[src/rtl/calendar_pkg.sv]
// rtl/calendar_pkg.sv - shared widths, month constants and calendar helper functions
package calendar_pkg;

    localparam int DAY_W   = 5;
    localparam int MONTH_W = 4;

    localparam logic [MONTH_W-1:0] JAN = 4'd1;
    localparam logic [MONTH_W-1:0] FEB = 4'd2;
    localparam logic [MONTH_W-1:0] MAR = 4'd3;
    localparam logic [MONTH_W-1:0] APR = 4'd4;
    localparam logic [MONTH_W-1:0] MAY = 4'd5;
    localparam logic [MONTH_W-1:0] JUN = 4'd6;
    localparam logic [MONTH_W-1:0] JUL = 4'd7;
    localparam logic [MONTH_W-1:0] AUG = 4'd8;
    localparam logic [MONTH_W-1:0] SEP = 4'd9;
    localparam logic [MONTH_W-1:0] OCT = 4'd10;
    localparam logic [MONTH_W-1:0] NOV = 4'd11;
    localparam logic [MONTH_W-1:0] DEC = 4'd12;

    // Gregorian rule; callers zero-extend their year field to 32 bits
    function automatic logic is_leap(input logic [31:0] year);
        return (year[1:0] == 2'b00) &&
               ((year % 32'd100 != 32'd0) || (year % 32'd400 == 32'd0));
    endfunction

    function automatic logic [DAY_W-1:0] days_in_month(input logic [MONTH_W-1:0] month,
                                                       input logic leap);
        case (month)
            FEB:               return leap ? 5'd29 : 5'd28;
            APR, JUN, SEP, NOV: return 5'd30;
            default:           return 5'd31;
        endcase
    endfunction

endpackage

[src/rtl/calendar_date_validate.sv]
// rtl/calendar_date_validate.sv - combinational range check of a candidate day/month/year
module calendar_date_validate
    import calendar_pkg::*;
#(
    parameter int YEAR_WIDTH = 12,
    parameter int YEAR_MIN   = 1970,
    parameter int YEAR_MAX   = 4095
) (
    input  logic [DAY_W-1:0]      load_day,
    input  logic [MONTH_W-1:0]    load_month,
    input  logic [YEAR_WIDTH-1:0] load_year,
    output logic                  valid,
    output logic                  leap
);

    localparam logic [YEAR_WIDTH-1:0] Y_MIN = YEAR_WIDTH'(YEAR_MIN);
    localparam logic [YEAR_WIDTH-1:0] Y_MAX = YEAR_WIDTH'(YEAR_MAX);

    logic month_ok;
    logic day_ok;
    logic year_ok;

    assign leap     = is_leap(32'(load_year));
    assign month_ok = (load_month >= JAN) && (load_month <= DEC);
    // month_ok gates the result, so the 31-day default for bad months is harmless
    assign day_ok   = (load_day != '0) && (load_day <= days_in_month(load_month, leap));
    assign year_ok  = (load_year >= Y_MIN) && (load_year <= Y_MAX);
    assign valid    = month_ok && day_ok && year_ok;

endmodule

[src/rtl/calendar_date_counter.sv]
// rtl/calendar_date_counter.sv - day/month/year counter with leap rules, load check and tick pulses
module calendar_date_counter
    import calendar_pkg::*;
#(
    parameter int YEAR_WIDTH = 12,
    parameter int YEAR_INIT  = 1970,
    parameter int YEAR_MAX   = 4095,
    parameter int WRAP_MODE  = 1
) (
    input  logic                  i_clk,
    input  logic                  i_rst_n,
    input  logic                  i_srst,
    input  logic                  i_day_tick,
    input  logic                  i_load,
    input  logic [DAY_W-1:0]      i_load_day,
    input  logic [MONTH_W-1:0]    i_load_month,
    input  logic [YEAR_WIDTH-1:0] i_load_year,
    output logic [DAY_W-1:0]      o_day,
    output logic [MONTH_W-1:0]    o_month,
    output logic [YEAR_WIDTH-1:0] o_year,
    output logic                  o_leap,
    output logic                  o_month_tick,
    output logic                  o_year_tick,
    output logic                  o_wrap_tick,
    output logic                  o_load_err,
    output logic                  o_sat
);

    localparam logic [YEAR_WIDTH-1:0] Y_INIT = YEAR_WIDTH'(YEAR_INIT);
    localparam logic [YEAR_WIDTH-1:0] Y_MAX  = YEAR_WIDTH'(YEAR_MAX);

    logic [DAY_W-1:0]      day_q,   day_d;
    logic [MONTH_W-1:0]    month_q, month_d;
    logic [YEAR_WIDTH-1:0] year_q,  year_d;
    logic month_tick_q, month_tick_d;
    logic year_tick_q,  year_tick_d;
    logic wrap_tick_q,  wrap_tick_d;
    logic load_err_q,   load_err_d;
    logic sat_q,        sat_d;
    logic load_valid;
    logic unused_load_leap;
    logic [DAY_W-1:0] cur_days;

    calendar_date_validate #(
        .YEAR_WIDTH (YEAR_WIDTH),
        .YEAR_MIN   (YEAR_INIT),
        .YEAR_MAX   (YEAR_MAX)
    ) u_validate (
        .load_day   (i_load_day),
        .load_month (i_load_month),
        .load_year  (i_load_year),
        .valid      (load_valid),
        .leap       (unused_load_leap)
    );

    assign o_leap   = is_leap(32'(year_q));
    assign cur_days = days_in_month(month_q, o_leap);

    always_comb begin
        day_d        = day_q;
        month_d      = month_q;
        year_d       = year_q;
        sat_d        = sat_q;
        month_tick_d = 1'b0;
        year_tick_d  = 1'b0;
        wrap_tick_d  = 1'b0;
        load_err_d   = 1'b0;
        if (i_srst) begin
            day_d   = DAY_W'(1);
            month_d = JAN;
            year_d  = Y_INIT;
            sat_d   = 1'b0;
        end else if (i_load) begin
            if (load_valid) begin
                day_d   = i_load_day;
                month_d = i_load_month;
                year_d  = i_load_year;
                sat_d   = 1'b0;
            end else begin
                load_err_d = 1'b1;
            end
        end else if (i_day_tick && !sat_q) begin
            if (day_q < cur_days) begin
                day_d = day_q + DAY_W'(1);
            end else if (month_q != DEC) begin
                day_d        = DAY_W'(1);
                month_d      = month_q + MONTH_W'(1);
                month_tick_d = 1'b1;
            end else if (year_q < Y_MAX) begin
                day_d        = DAY_W'(1);
                month_d      = JAN;
                year_d       = year_q + YEAR_WIDTH'(1);
                month_tick_d = 1'b1;
                year_tick_d  = 1'b1;
            end else if (WRAP_MODE != 0) begin
                day_d        = DAY_W'(1);
                month_d      = JAN;
                year_d       = Y_INIT;
                month_tick_d = 1'b1;
                year_tick_d  = 1'b1;
                wrap_tick_d  = 1'b1;
            end else begin
                // hold 31 Dec of the last year; further ticks are ignored until cleared
                sat_d = 1'b1;
            end
        end
    end

    always_ff @(posedge i_clk or negedge i_rst_n) begin
        if (!i_rst_n) begin
            day_q        <= DAY_W'(1);
            month_q      <= JAN;
            year_q       <= Y_INIT;
            month_tick_q <= 1'b0;
            year_tick_q  <= 1'b0;
            wrap_tick_q  <= 1'b0;
            load_err_q   <= 1'b0;
            sat_q        <= 1'b0;
        end else begin
            day_q        <= day_d;
            month_q      <= month_d;
            year_q       <= year_d;
            month_tick_q <= month_tick_d;
            year_tick_q  <= year_tick_d;
            wrap_tick_q  <= wrap_tick_d;
            load_err_q   <= load_err_d;
            sat_q        <= sat_d;
        end
    end

    assign o_day        = day_q;
    assign o_month      = month_q;
    assign o_year       = year_q;
    assign o_month_tick = month_tick_q;
    assign o_year_tick  = year_tick_q;
    assign o_wrap_tick  = wrap_tick_q;
    assign o_load_err   = load_err_q;
    assign o_sat        = sat_q;

endmodule

[config.mk]
export PLATFORM = asap7
export DESIGN_NAME = calendar_date_counter
export DESIGN_NICKNAME = d
export VERILOG_FILES = /design/src/rtl/calendar_pkg.sv /design/src/rtl/calendar_date_validate.sv /design/src/rtl/calendar_date_counter.sv
export SDC_FILE = /design/constraint.sdc
export NUM_CORES = 1
export LEC_CHECK = 0
export ABC_AREA = 1
export BUFFER_PORTS_ARGS = -buffer_cell BUFx2_ASAP7_75t_R
export CAP_MARGIN = 0
export CORE_ASPECT_RATIO = 0.7
export CORE_MARGIN = 1.5
export CORE_UTILIZATION = 43
export CORNER = TC
export DETAILED_ROUTE_END_ITERATION = 10
export PLACE_DENSITY = 0.73
export SLEW_MARGIN = 20
export SYNTH_ARGS = -nofsm -noshare
export SYNTH_HDL_FRONTEND = slang
export SYNTH_SLANG_ARGS = --single-unit
[constraint.sdc]
# times in ps, capacitances in fF
create_clock -name i_clk -period 740 [get_ports i_clk]
set_clock_uncertainty 15 [all_clocks]
set_input_delay 185 -clock i_clk [delete_from_list [all_inputs] [get_ports i_clk]]
set_output_delay 185 -clock i_clk [all_outputs]
set_load 2 [all_outputs]
After elaboration in Yosys (flattened, before gate mapping)

Index checks and enable logic that the tools add are counted.

Bits of input ports: 26
Output and inout bits: 27
Word-level logic and storage cells: 104
Flip-flop bits (word level): 26

Muxes and demuxes: 43
Divide/modulo/power cells: 4
Equality and inequality tests: 14
Reduce and logical (&&, ||, !) cells: 26
$add $sub $neg: 3
$lt $le $gt $ge: 6

Operators with widths:

| kind                  | number |
|---|---|
| $mux 12               | 7 |
| $logic_not 32->1      | 2 |
| $mod 12x7->32 const B | 2 |
| $mod 12x9->32 const B | 2 |
| $reduce_bool 32->1    | 2 |
| $mux 5                | 5 |
| $mux 4                | 6 |
| $mux 1                | 23 |
| $eq 4x3->1 const B    | 4 |
| $eq 4x4->1 const B    | 4 |
| $add 12x1->12 const B | 1 |
| $ge 12x11->1 const B  | 1 |
| $lt 12x12->1 const B  | 1 |
| $pmux 5 s2            | 1 |
| $eq 4x2->1 const B    | 2 |
| $reduce_or 4->1       | 2 |
| $logic_and 1x1->1     | 7 |
| $ne 3x3->1 const B    | 2 |
| $add 5x1->5 const B   | 1 |
| $le 5x5->1            | 1 |
| $lt 5x5->1            | 1 |
| $reduce_bool 5->1     | 1 |
| $add 4x1->4 const B   | 1 |
| $ge 4x1->1 const B    | 1 |
| 12 further kinds      | 16 |

Depth between registers and ports, before layout

Gate-level depths: netlist of run 1.

Depth in word-level cells: 13
Gate-level depth with buffers: 28
Gate-level depth less buffers: 27

Modules after synthesis

From an unflattened synthesis of run 1, not the netlist that was laid out.

Cells, all modules: 517
Area, all modules: 58.437 um^2

By module, submodules not included:

| module                 | times used | area each (um^2) | seq. area each (um^2) | cells an instance |
|---|---|---|---|---|
| calendar_date_counter  | 1          | 43.492           | 9.477                 | 367 |
| calendar_date_validate | 1          | 14.944           | 0.000                 | 150 |

Worst setup path after synthesis of run 1

No wires, ideal clock.

Path kind: input to register
Start point: in i_load_year[10]
End point: reg year_q[5], in the netlist o_year[5]
Data required time: 701.8 ps
Data arrival time: 752.4 ps
Path slack: -50.7 ps
Setup time: 23.2 ps
Cell stages on the path: 27
Cell sequence: NAND2x1 -> NOR2x1 -> INVx1 -> NAND2x1 -> AND2x2 -> OAI21x1 -> XOR2x2 -> AND2x2 -> OAI21x1 -> AND2x2 -> NOR2x1 -> NAND3x1 -> AOI21x1 -> NOR2x1 -> INVx1 -> NAND2x1 -> NOR2x1 -> NAND2x1 -> OAI21x1 -> AOI21x1 -> OAI21x1 -> AOI21x1 -> OAI21x1 -> AOI21x1 -> BUFx6f -> NAND3x2 -> NAND2x2

Word-level cells in the longest chain between the ends: 12

RTL lines:

| item                                                   | line                         | text |
|---|---|---|
| from (decl)                                            | calendar_date_counter.sv:17  | `input logic [YEAR_WIDTH-1:0] i_load_year,` |
| $mod 12x7->32 or $mod 12x9->32 (tied branches)         | calendar_pkg.sv:23           | `((year % 32'd100 != 32'd0) \|\| (year % 32'd400 == 32'd0));` |
| $reduce_bool 32->1 or $logic_not 32->1 (tied branches) | calendar_pkg.sv:23           |  |
| $logic_or 1x1->1                                       | calendar_pkg.sv:23           |  |
| $logic_and 1x1->1                                      | calendar_pkg.sv:22           | `return (year[1:0] == 2'b00) &&` |
| $mux 1                                                 | calendar_pkg.sv:29           | `FEB: return leap ? 5'd29 : 5'd28;` |
| $pmux 5 s2                                             | calendar_pkg.sv:28           | `case (month)` |
| $le 5x5->1                                             | calendar_date_validate.sv:26 | `assign day_ok = (load_day != '0) && (load_day <= days_in_month(load_month, leap));` |
| $logic_and 1x1->1                                      | calendar_date_validate.sv:26 |  |
| $logic_and 1x1->1                                      | calendar_date_validate.sv:28 | `assign valid = month_ok && day_ok && year_ok;` |
| $logic_and 1x1->1 (*)                                  | calendar_date_validate.sv:28 |  |
| $ne 3x2->1 (no line) (*)                               | --                           |  |
| $reduce_and 4->1 (no line) (*)                         | --                           |  |
| to (signal assigned)                                   | calendar_date_counter.sv:122 | `year_q <= year_d;` |
| to (decl)                                              | calendar_date_counter.sv:34  | `logic [YEAR_WIDTH-1:0] year_q, year_d;` |

Mark *: on every way between the ends. The rest lies on a longest branch, timed or not.
A chain may end at the register's enable or synchronous reset.

Worst setup path after layout of run 1

Start point: reg year_q[7], in the netlist o_year[7]
End point: out o_leap

Word-level cells in the longest chain between the ends: 4

RTL lines:

| item                                                   | line                        | text |
|---|---|---|
| $mod 12x7->32 or $mod 12x9->32 (tied branches)         | calendar_pkg.sv:23          |  |
| $reduce_bool 32->1 or $logic_not 32->1 (tied branches) | calendar_pkg.sv:23          |  |
| $logic_or 1x1->1 (*)                                   | calendar_pkg.sv:23          |  |
| $logic_and 1x1->1 (*)                                  | calendar_pkg.sv:22          |  |
| to (decl)                                              | calendar_date_counter.sv:21 | `output logic o_leap,` |

Marked as above.

==> flow_metrics.tcl, run 1 <==
set metrics [dict create \
    dpl.hpwl_um 1040 \
    diodes 0 \
    overflow 0 \
    status "finished, violations left" \
    stdcell_count 707 \
    totalPowerFinal_uw 376 \
    synth_top_area_share_pct 16.6 \
    start_kind "register" \
    grt_pass1_vias 4283 \
    worst_pin_slew_ps 185 \
    fmax_ghz 1.25 \
    fp.dieW_um 16.8 \
    clockBufferDepth 2 \
    cts_buffers 3 \
    fin_tns_setup_ps -58.5 \
    end_kind "primary output" \
    htree_levels 1 \
    grt_usage_pct 7.00 \
    yosysTopAreaCell "DFFASRHQNx1" \
    worstSkewPairLatency_ps 55 \
    setup_slack_ps -58.5 \
    crit_type "reg -> out" \
    register_area_um2 9.48 \
    yosysSeqAreaShare_pct 16.6 \
    synth_most_common_cell "INVx1" \
    fin_util_pct 55.9 \
    async_reset_ff_share_pct 100 \
    start_util_pct 44.0 \
    cts_tree "done" \
    power.density_mw_per_mm2 5190 \
    syn_avg_cell_area_um2 0.117 \
    final_antenna_net_count 0 \
    cp_max_fo 5 \
    placed_cells_incl_taps 680 \
    syn_area_um2 57.0 \
    ys.flop_type "DFFASRHQNx1" \
    vias 4569 \
    cap_violations 0 \
    period_share_pct 108 \
    final-hold-violation-count 0 \
    clk_pin_slew_ps 27 \
    wl_per_cell_um 1.76 \
    synth-seq-cells 25 \
    synth_common_cells "INVx1, NOR2x1, NAND2x1" \
    via_per_inst 6.46 \
    drtIter0Drc 63 \
    grt_max_degree 26 \
    peakVddDrop_mv 1.58 \
    drt-total-wl_um 1240 \
    fill_cells 674 \
    synth_area_leaders "DFFASRHQNx1, OAI21x1, NOR2x1, XOR2x2, NAND2x1" \
    nets 664 \
    r2r_end "o_year[2]" \
    min_from "o_day[2]" \
    ios 53 \
    rows 35 \
    synth_cell_types 40 \
    cp_slowest_stage_delay_ps 81 \
    slew_violations 0 \
    hold_end "o_day[2]" \
    dieHeight_um 12.6 \
    crit_buf_inv 2 \
    cpLargestDelayFamily "compound AO/OA/AOI/OAI gates" \
    ff2ff_setup_slack_ps 30 \
    hp-class "reg -> reg" \
    critPathRequiredTime_ps 540 \
    cts_sinks 25 \
    failed_checks "setup timing" \
    drive_gt1_share_pct 38.6 \
    ctsHoldBuffers 0 \
    arrival_ps 599 \
    globalplace.congestion 0.545 \
    slew_headroom_pct 42.1 \
    drt_pre_antenna_iters 4 \
    rr_worst_depth 28 \
    slowest_stage "DFFASRHQNx1" \
    portBuffers 51 \
    rsz0062_at_grt "yes" \
    ys.warnings.count 1 \
    setup-violations-final 1 \
    cellLeakagePower_uw 0.0554 \
    crit_top_cell "AOI21x1" \
    core_um2 130 \
    cts_root_buf "BUFx4" \
    fp.dieArea_um2 212 \
    whs_path_depth 1 \
    grt_pass1_wl_um 2010 \
    drc 0 \
    multi_input_area_um2 43.0 \
    fin_crit_ps 799 \
    synthCells 488 \
    path_cells "NAND2x2, OAI21x1, AND2x4, AOI21x1, OAI21x1, XOR2x2, NOR2x2, OAI21x1, XOR2x2, NAND3x2, AOI21x1, BUFx3, AOI21x1, NAND2x1, AOI21x1, NAND2x1, NAND3x1, NOR2x1, AOI21x1, BUFx3" \
    r2r_start "o_year[10]" \
    syn_to_final_growth_pct 27.1 \
]
==> power by group <==
group / internal (uW) / switching [uW]
Sequential: 36.5 / 8.70
Clock: 13.1 / 12.7
Combinational: 137 / 169
==> sequential cells by signal, summed over array words and instances, names as in the netlist <==
| register | count |
|---|---|
| o_year | 12 |
| o_year_tick | 1 |
| o_month_tick | 1 |
| o_wrap_tick | 1 |
| o_month | 4 |
| o_load_err | 1 |
| o_day | 5 |
==> layer usage <==
| layer | GRT usage (%) | share of wire, % | vias to the layer above | wire length [um] |
|---|---|---|---|---|
| M7 | 0 | 0 | - | 0 |
| M6 | 0 | 0 | 0 | 0 |
| M5 | 0.876 | 1.8 | 0 | 22 |
| M4 | 1.94 | 9.8 | 30 | 122 |
| M3 | 14.1 | 49 | 229 | 604 |
| M2 | 17.0 | 40 | 2479 | 494 |
| M1 | - | - | 1831 | - |
==> per-stage QoR <==
step / setup slack [ps] / hold WS [ps] / area (um2)
global route: -82.9 / 49.2 / 72.5
floorplan: -20.9 / 44.2 / 58.5
global placement: -23.6 / 46.5 / 68.7
finish: -58.5 / 47.5 / 72.5
CTS: -67.6 / 47.0 / 70.2
detailed placement: -41.7 / 47.9 / 68.7
==> timing repair <==
item,4_1_cts,5_1_grt
pin swaps,21,37
setup buffers,9,14
endpoints found under the setup margin,1,19
gates cloned,0,2
resized for setup,4,21
==> logic make-up after synthesis <==
group,after synthesis,synth area share (%)
AO/OA/AOI/OAI,120,24.9
other,2,0.153
XOR/XNOR,32,9.00
AND/OR/NAND/NOR,202,39.7
buffers and inverters,107,9.61
flip-flops,25,16.6
==> worst max-delay path by stage <==
| stage | depth (start not counted) | to | from |
|---|---|---|---|
| after floorplan | 27 | o_year[4] | i_load_year[10] |
| after global placement | 26 | o_year[1] | i_load_year[10] |
| after detailed placement | 27 | o_year[4] | i_load_year[11] |
| after CTS | 20 | o_leap | o_year[8] |
| after global routing | 20 | o_leap | o_year[7] |
| final | 20 | o_leap | o_year[7] |
==> placed cells by master, fill, tap and decap left out, drive strengths merged, types with 2 or more instances in the layout <==
cell and count:
BUF 141, INV 91, NAND2 64, NOR2 60, OAI21 46, XOR2 30
AOI21 29, NAND3 29, DFFASRHQN 25, TIEHI 25, AND2 19, AO21 15
AND3 13, AOI22 12, OR3 9, AO32 5, NOR3 4, OAI22 3
OA21 3, AO22 3, XNOR2 2, AND4 2
==> area by class of cell <==
type	instances	share of cell area, %
tie	26	1.57
sequential	25	13.1
clock buffer	4	0.704
timing repair buffer	137	16.8
inverter	91	5.79
tap	70	2.82
multi-input combinational	354	59.3
Power figures use the tool's default switching activity.
==> run 2: changes to the inputs <==
- SETUP_SLACK_MARGIN: not set -> 2.0
==> run 2 against run 1 <==
  * Sequential power about the same
  * Utilization increased by 0.16 points
  * Largest cell class unchanged
  * First-iteration DRC count decreased by 4.8%
  * Non-clock buffer count increased by 1
  * Design area increased by 0.28%
  * Critical path depth unchanged
  * The flow still finishes with violations (setup timing)
  * Die area unchanged
  * Critical endpoint unchanged
==> flow_metrics.tcl, run 2 (synthesis gave the netlist of run 1 again) <==
set metrics [dict create \
    status "finished, violations left" \
    failed_checks "setup timing" \
    cts_root_buf "BUFx4" \
    worstSkewPairLatency_ps 55 \
    fmax_ghz 1.25 \
    cap_violations 0 \
    drtIter0Drc 60 \
    min_from "o_day[2]" \
    cp_max_fo 5 \
    start_util_pct 44.0 \
    worst_pin_slew_ps 183 \
    multi_input_area_um2 43.0 \
    cts_sinks 25 \
    syn_to_final_growth_pct 27.5 \
    fp.dieW_um 16.8 \
    power.density_mw_per_mm2 5180 \
    drive_gt1_share_pct 38.7 \
    clk_pin_slew_ps 27 \
    dieHeight_um 12.6 \
    arrival_ps 598 \
    crit_type "reg -> out" \
    fin_crit_ps 798 \
    peakVddDrop_mv 1.58 \
    register_area_um2 9.48 \
    rows 35 \
    diodes 0 \
    wl_m3_um 603 \
    slew_headroom_pct 43.0 \
    hp-class "reg -> reg" \
    grt_pass1_wl_um 2010 \
    placed_cells_incl_taps 680 \
    r2r_start "o_year[10]" \
    grt_usage_pct 7.00 \
    slew_violations 0 \
    drt_pre_antenna_iters 4 \
    vias 4566 \
    nets 665 \
    ff2ff_setup_slack_ps 31 \
    r2r_end "o_year[1]" \
    fill_cells 671 \
    setup_slack_ps -58.4 \
    critPathRequiredTime_ps 540 \
    overflow 0 \
    final_antenna_net_count 0 \
    cts_buffers 3 \
    grt_pass1_vias 4283 \
    fp.dieArea_um2 212 \
    dpl.hpwl_um 1040 \
    rsz0062_at_grt "yes" \
    core_um2 130 \
    cellLeakagePower_uw 0.0558 \
    placed_area_um2 68.7 \
    period_share_pct 108 \
    stdcell_count 708 \
    fin_tns_setup_ps -58.4 \
    wl_m2_um 488 \
    drt-total-wl_um 1240 \
    drc 0 \
    via_per_inst 6.45 \
    final-hold-violation-count 0 \
    hold_end "o_day[2]" \
    rr_worst_depth 28 \
    mostFrequentLayoutCells "BUFx3, INVx1, NOR2x1" \
    clockBufferDepth 2 \
    cts_tree "done" \
    start_kind "register" \
    wl_per_cell_um 1.76 \
    setup-violations-final 1 \
    design_area_um2 72.7 \
    largest_register_ffs 12 \
    whs_path_depth 1 \
    htree_levels 1 \
    globalplace.congestion 0.545 \
    grt_max_degree 26 \
    end_kind "primary output" \
    dr_wl_m4_um 125 \
    totalPowerFinal_uw 377 \
    portBuffers 51 \
    final_common_cell "BUFx3" \
    ios 53 \
]
-- run 2: metrics by stage --
stage / hold WS [ps] / utilization, % / worst slack, ps
floorplan: 44.2 / - / -20.9
global placement: 46.5 / 53.0 / -23.6
detailed placement: 47.9 / 53.0 / -41.7
CTS: 47.0 / 54.2 / -67.6
global route: 49.2 / 56.1 / -82.9
finish: 47.5 / 56.1 / -58.4
-- run 2: area by class of cell --
class	instances	area share [%]
tie	26	1.56
tap	70	2.81
clock buffer	4	0.702
sequential	25	13.0
multi-input combinational	354	59.1
inverter	91	5.78
timing repair buffer	138	17.0
-- run 2: where the power goes --
group	switching [uW]	internal (uW)
Sequential	8.69	36.5
Combinational	169	137
Clock	12.7	13.1
Total	190	187
-- run 2: worst max path at each step --
stage                     slack (ps)             from  cells after the start        end
after floorplan                  -21  i_load_year[10]                     27  o_year[4]
after global placement           -24  i_load_year[10]                     26  o_year[1]
after detailed placement         -42  i_load_year[11]                     27  o_year[4]
after CTS                        -68        o_year[8]                     20     o_leap
after global routing             -83        o_year[7]                     20     o_leap
final                            -58        o_year[7]                     20     o_leap
-- run 2: critical path, cell delays in order (launching register included) --
cell         delay, ps
DFFASRHQNx1         81
NAND2x2             24
OAI21x1             25
AND2x4              31
AOI21x1             16
OAI21x1             16
XOR2x2              40
NOR2x2              15
OAI21x1             33
XOR2x2              38
NAND3x2             22
AOI21x1             28
BUFx3               28
AOI21x1             13
NAND2x1             20
AOI21x1             21
NAND2x1             13
NAND3x1             20
NOR2x1              16
AOI21x1             16
BUFx3               22
-- run 2: layer usage --
metal	share of wire, %	vias to the layer above	GRT usage, %
M7	0	-	0
M6	0	0	0
M5	2.0	0	0.876
M4	10	32	1.94
M3	49	236	14.1
M2	39	2467	17.0
M1	-	1831	-
-- run 2: timing repair --
item / CTS / global route
cloned: 0 / 2
hold buffers: 0 / 0
hold endpoints to repair: 0 / 0
setup buffers: 9 / 15
resized for setup: 4 / 22
pin swaps: 21 / 32
endpoints found under the setup margin: 1 / 20
==> run 3: changes to the inputs <==
- SETUP_SLACK_MARGIN: 2.0 -> 20.0
- clock period: 740 -> 670 ps (I/O delays scaled with it)
==> run 3 against run 2 <==
  * The flow still finishes with violations (setup timing)
  * Via count increased by 1.5%
  * Critical path type unchanged
  * Register-to-register slack got worse by 95 ps
  * Sequential share of layout area decreased by 0.32 points
  * Power increased by 18%
  * Clock power decreased by 6%
  * First-iteration DRC count increased by 8.3%
  * Worst hold slack got worse by 0.78 ps
  * Combinational power increased by 21%
  * Largest cell class unchanged
  * Count of clock-buffer cells in the layout decreased by 1
  * Die area unchanged
==> flow_metrics.tcl, run 3 (synthesis gave the netlist of run 1 again) <==
set metrics [dict create \
    drc 0 \
    ff2ff_setup_slack_ps -64 \
    portBuffers 51 \
    design_area_um2 74.5 \
    final-hold-violation-count 0 \
    drtIter0Drc 65 \
    slew_headroom_pct 53.3 \
    ctsHoldBuffers 0 \
    cp_slowest_stage_delay_ps 82 \
    fin_tns_setup_ps -1393 \
    rsz0062_at_grt "yes" \
    final_common_cell "BUFx3" \
    cellLeakagePower_uw 0.0582 \
    placed_area_um2 71.6 \
    fin_crit_ps 778 \
    drive_gt1_share_pct 41.2 \
    slew_violations 0 \
    mostFrequentLayoutCells "BUFx3, INVx1, NOR2x1" \
    final_antenna_net_count 0 \
    dpl.hpwl_um 1050 \
    ios 53 \
    use_m4_pct 2.31 \
    start_kind "register" \
    fp.dieW_um 16.8 \
    dieHeight_um 12.6 \
    diodes 0 \
    grt_use_m2_pct 17.1 \
    overflow 0 \
    grt_pass1_wl_um 2050 \
    critPathRequiredTime_ps 488 \
    setup_slack_ps -108 \
    pre_cts_ws_ps -90.7 \
    syn_to_final_growth_pct 30.7 \
    crit_buf_inv 1 \
    crit_top_cell "NAND2x1" \
    cpLargestDelayFamily "simple AND/OR/NAND/NOR gates" \
    cts_sinks 25 \
    path_cells "NAND2x2, OAI21x1, XOR2x2, NAND2x1, OAI22x1, OAI21x1, NAND2x1, OAI21x1, XOR2x2, NOR3x1, OAI21x1, NAND2x1, NAND2x1, NOR2x1, AOI21x1, NAND2x1, NAND3x1, NOR2x1, AOI21x1, BUFx3" \
    core_um2 130 \
    hp-class "reg -> reg" \
    peakVddDrop_mv 2.41 \
    wl_per_cell_um 1.65 \
    period_share_pct 116 \
    power.density_mw_per_mm2 5950 \
    grt_max_degree 26 \
    cts_buffers 3 \
    status "finished, violations left" \
    setup-violations-final 25 \
    failed_checks "setup timing" \
    drt-total-wl_um 1210 \
    cap_violations 0 \
    vias 4636 \
    slowest_stage "DFFASRHQNx1" \
    cts_root_buf "BUFx4" \
    arrival_ps 596 \
    busiest_layer "M2" \
    rows 35 \
    clockBufferDepth 2 \
    fmax_ghz 1.28 \
    via_per_inst 6.31 \
    drt_pre_antenna_iters 6 \
    fp.dieArea_um2 212 \
    largest_register_ffs 12 \
    cp_max_fo 5 \
    nets 692 \
    grt_usage_pct 7.11 \
    worst_pin_slew_ps 149 \
    htree_levels 1 \
    grt_pass1_vias 4465 \
    grt_util_m3_pct 14.1 \
    start_util_pct 44.0 \
    worstSkewPairLatency_ps 57 \
    end_kind "primary output" \
    cts_tree "done" \
    globalplace.congestion 0.552 \
    crit_type "reg -> out" \
    clk_pin_slew_ps 29 \
]
==> run 3: changes by cell type in the layout (fill, tap and decap cells not counted), sizes merged <==
cell	delta
BUF	+26
INV	+1
==> run 3: routing by layer <==
| layer | part of all wire [%] | routed length (um) |
|---|---|---|
| M7 | 0 | 0 |
| M6 | 0 | 0 |
| M5 | 1.9 | 23 |
| M4 | 9.7 | 117 |
| M3 | 47 | 574 |
| M2 | 41 | 495 |
==> run 3: through the flow <==
stage / std cells / hold WS [ps] / utilization [%] / total power [uW]
floorplan: 512 / 44.2 / - / 300
global placement: 713 / 46.6 / 55.2 / 395
detailed placement: 713 / 47.4 / 55.2 / 402
CTS: 729 / 46.8 / 56.8 / 438
global route: 735 / 50.2 / 57.5 / 463
finish: 735 / 46.7 / 57.5 / 444
==> run 3: final cells by class <==
class                      instances  area, um2
fill                             671       55.1
sequential                        25       9.48
multi-input combinational        354       42.8
tie                               26       1.14
inverter                          91       4.17
clock inverter                     1     0.0875
timing repair buffer             165       14.5
clock buffer                       3      0.306
tap                               70       2.04
==> run 3: worst paths after layout <==
| kind | start | end | cells past startpoint |
|---|---|---|---|
| min in group asynchronous | i_rst_n | o_day[3] | 1 |
| worst max register to register | o_year[10] | o_year[1] | 28 |
| worst min register to register | o_day[2] | o_day[2] | 1 |
| worst min-delay path | o_day[2] | o_day[2] | 1 |
| worst max-delay path | o_year[8] | o_leap | 20 |
| max in group asynchronous | i_rst_n | o_year[4] | 1 |
==> run 3: what timing repair did <==
| action | in CTS | in global routing |
|---|---|---|
| pin swaps | 22 | 18 |
| gates resized for setup | 12 | 6 |
| endpoints found under the setup margin | 25 | 25 |
| setup buffers | 10 | 6 |
| gates cloned | 2 | 0 |
==> run 3: worst reg2reg max path: cells and delay by family (launching register included) <==
family	cells	stage delay, ps
compound gates	11	235
buf+inv	5	122
simple gates	10	179
flops	1	74
xor+xnor	2	93
==> run 3: where the power goes <==
| group | switching (uW) | internal [uW] | total [uW] |
|---|---|---|---|
| Sequential | 8.98 | 40.3 | 49.3 |
| Combinational | 193 | 177 | 370 |
| Clock | 15.2 | 8.93 | 24.1 |
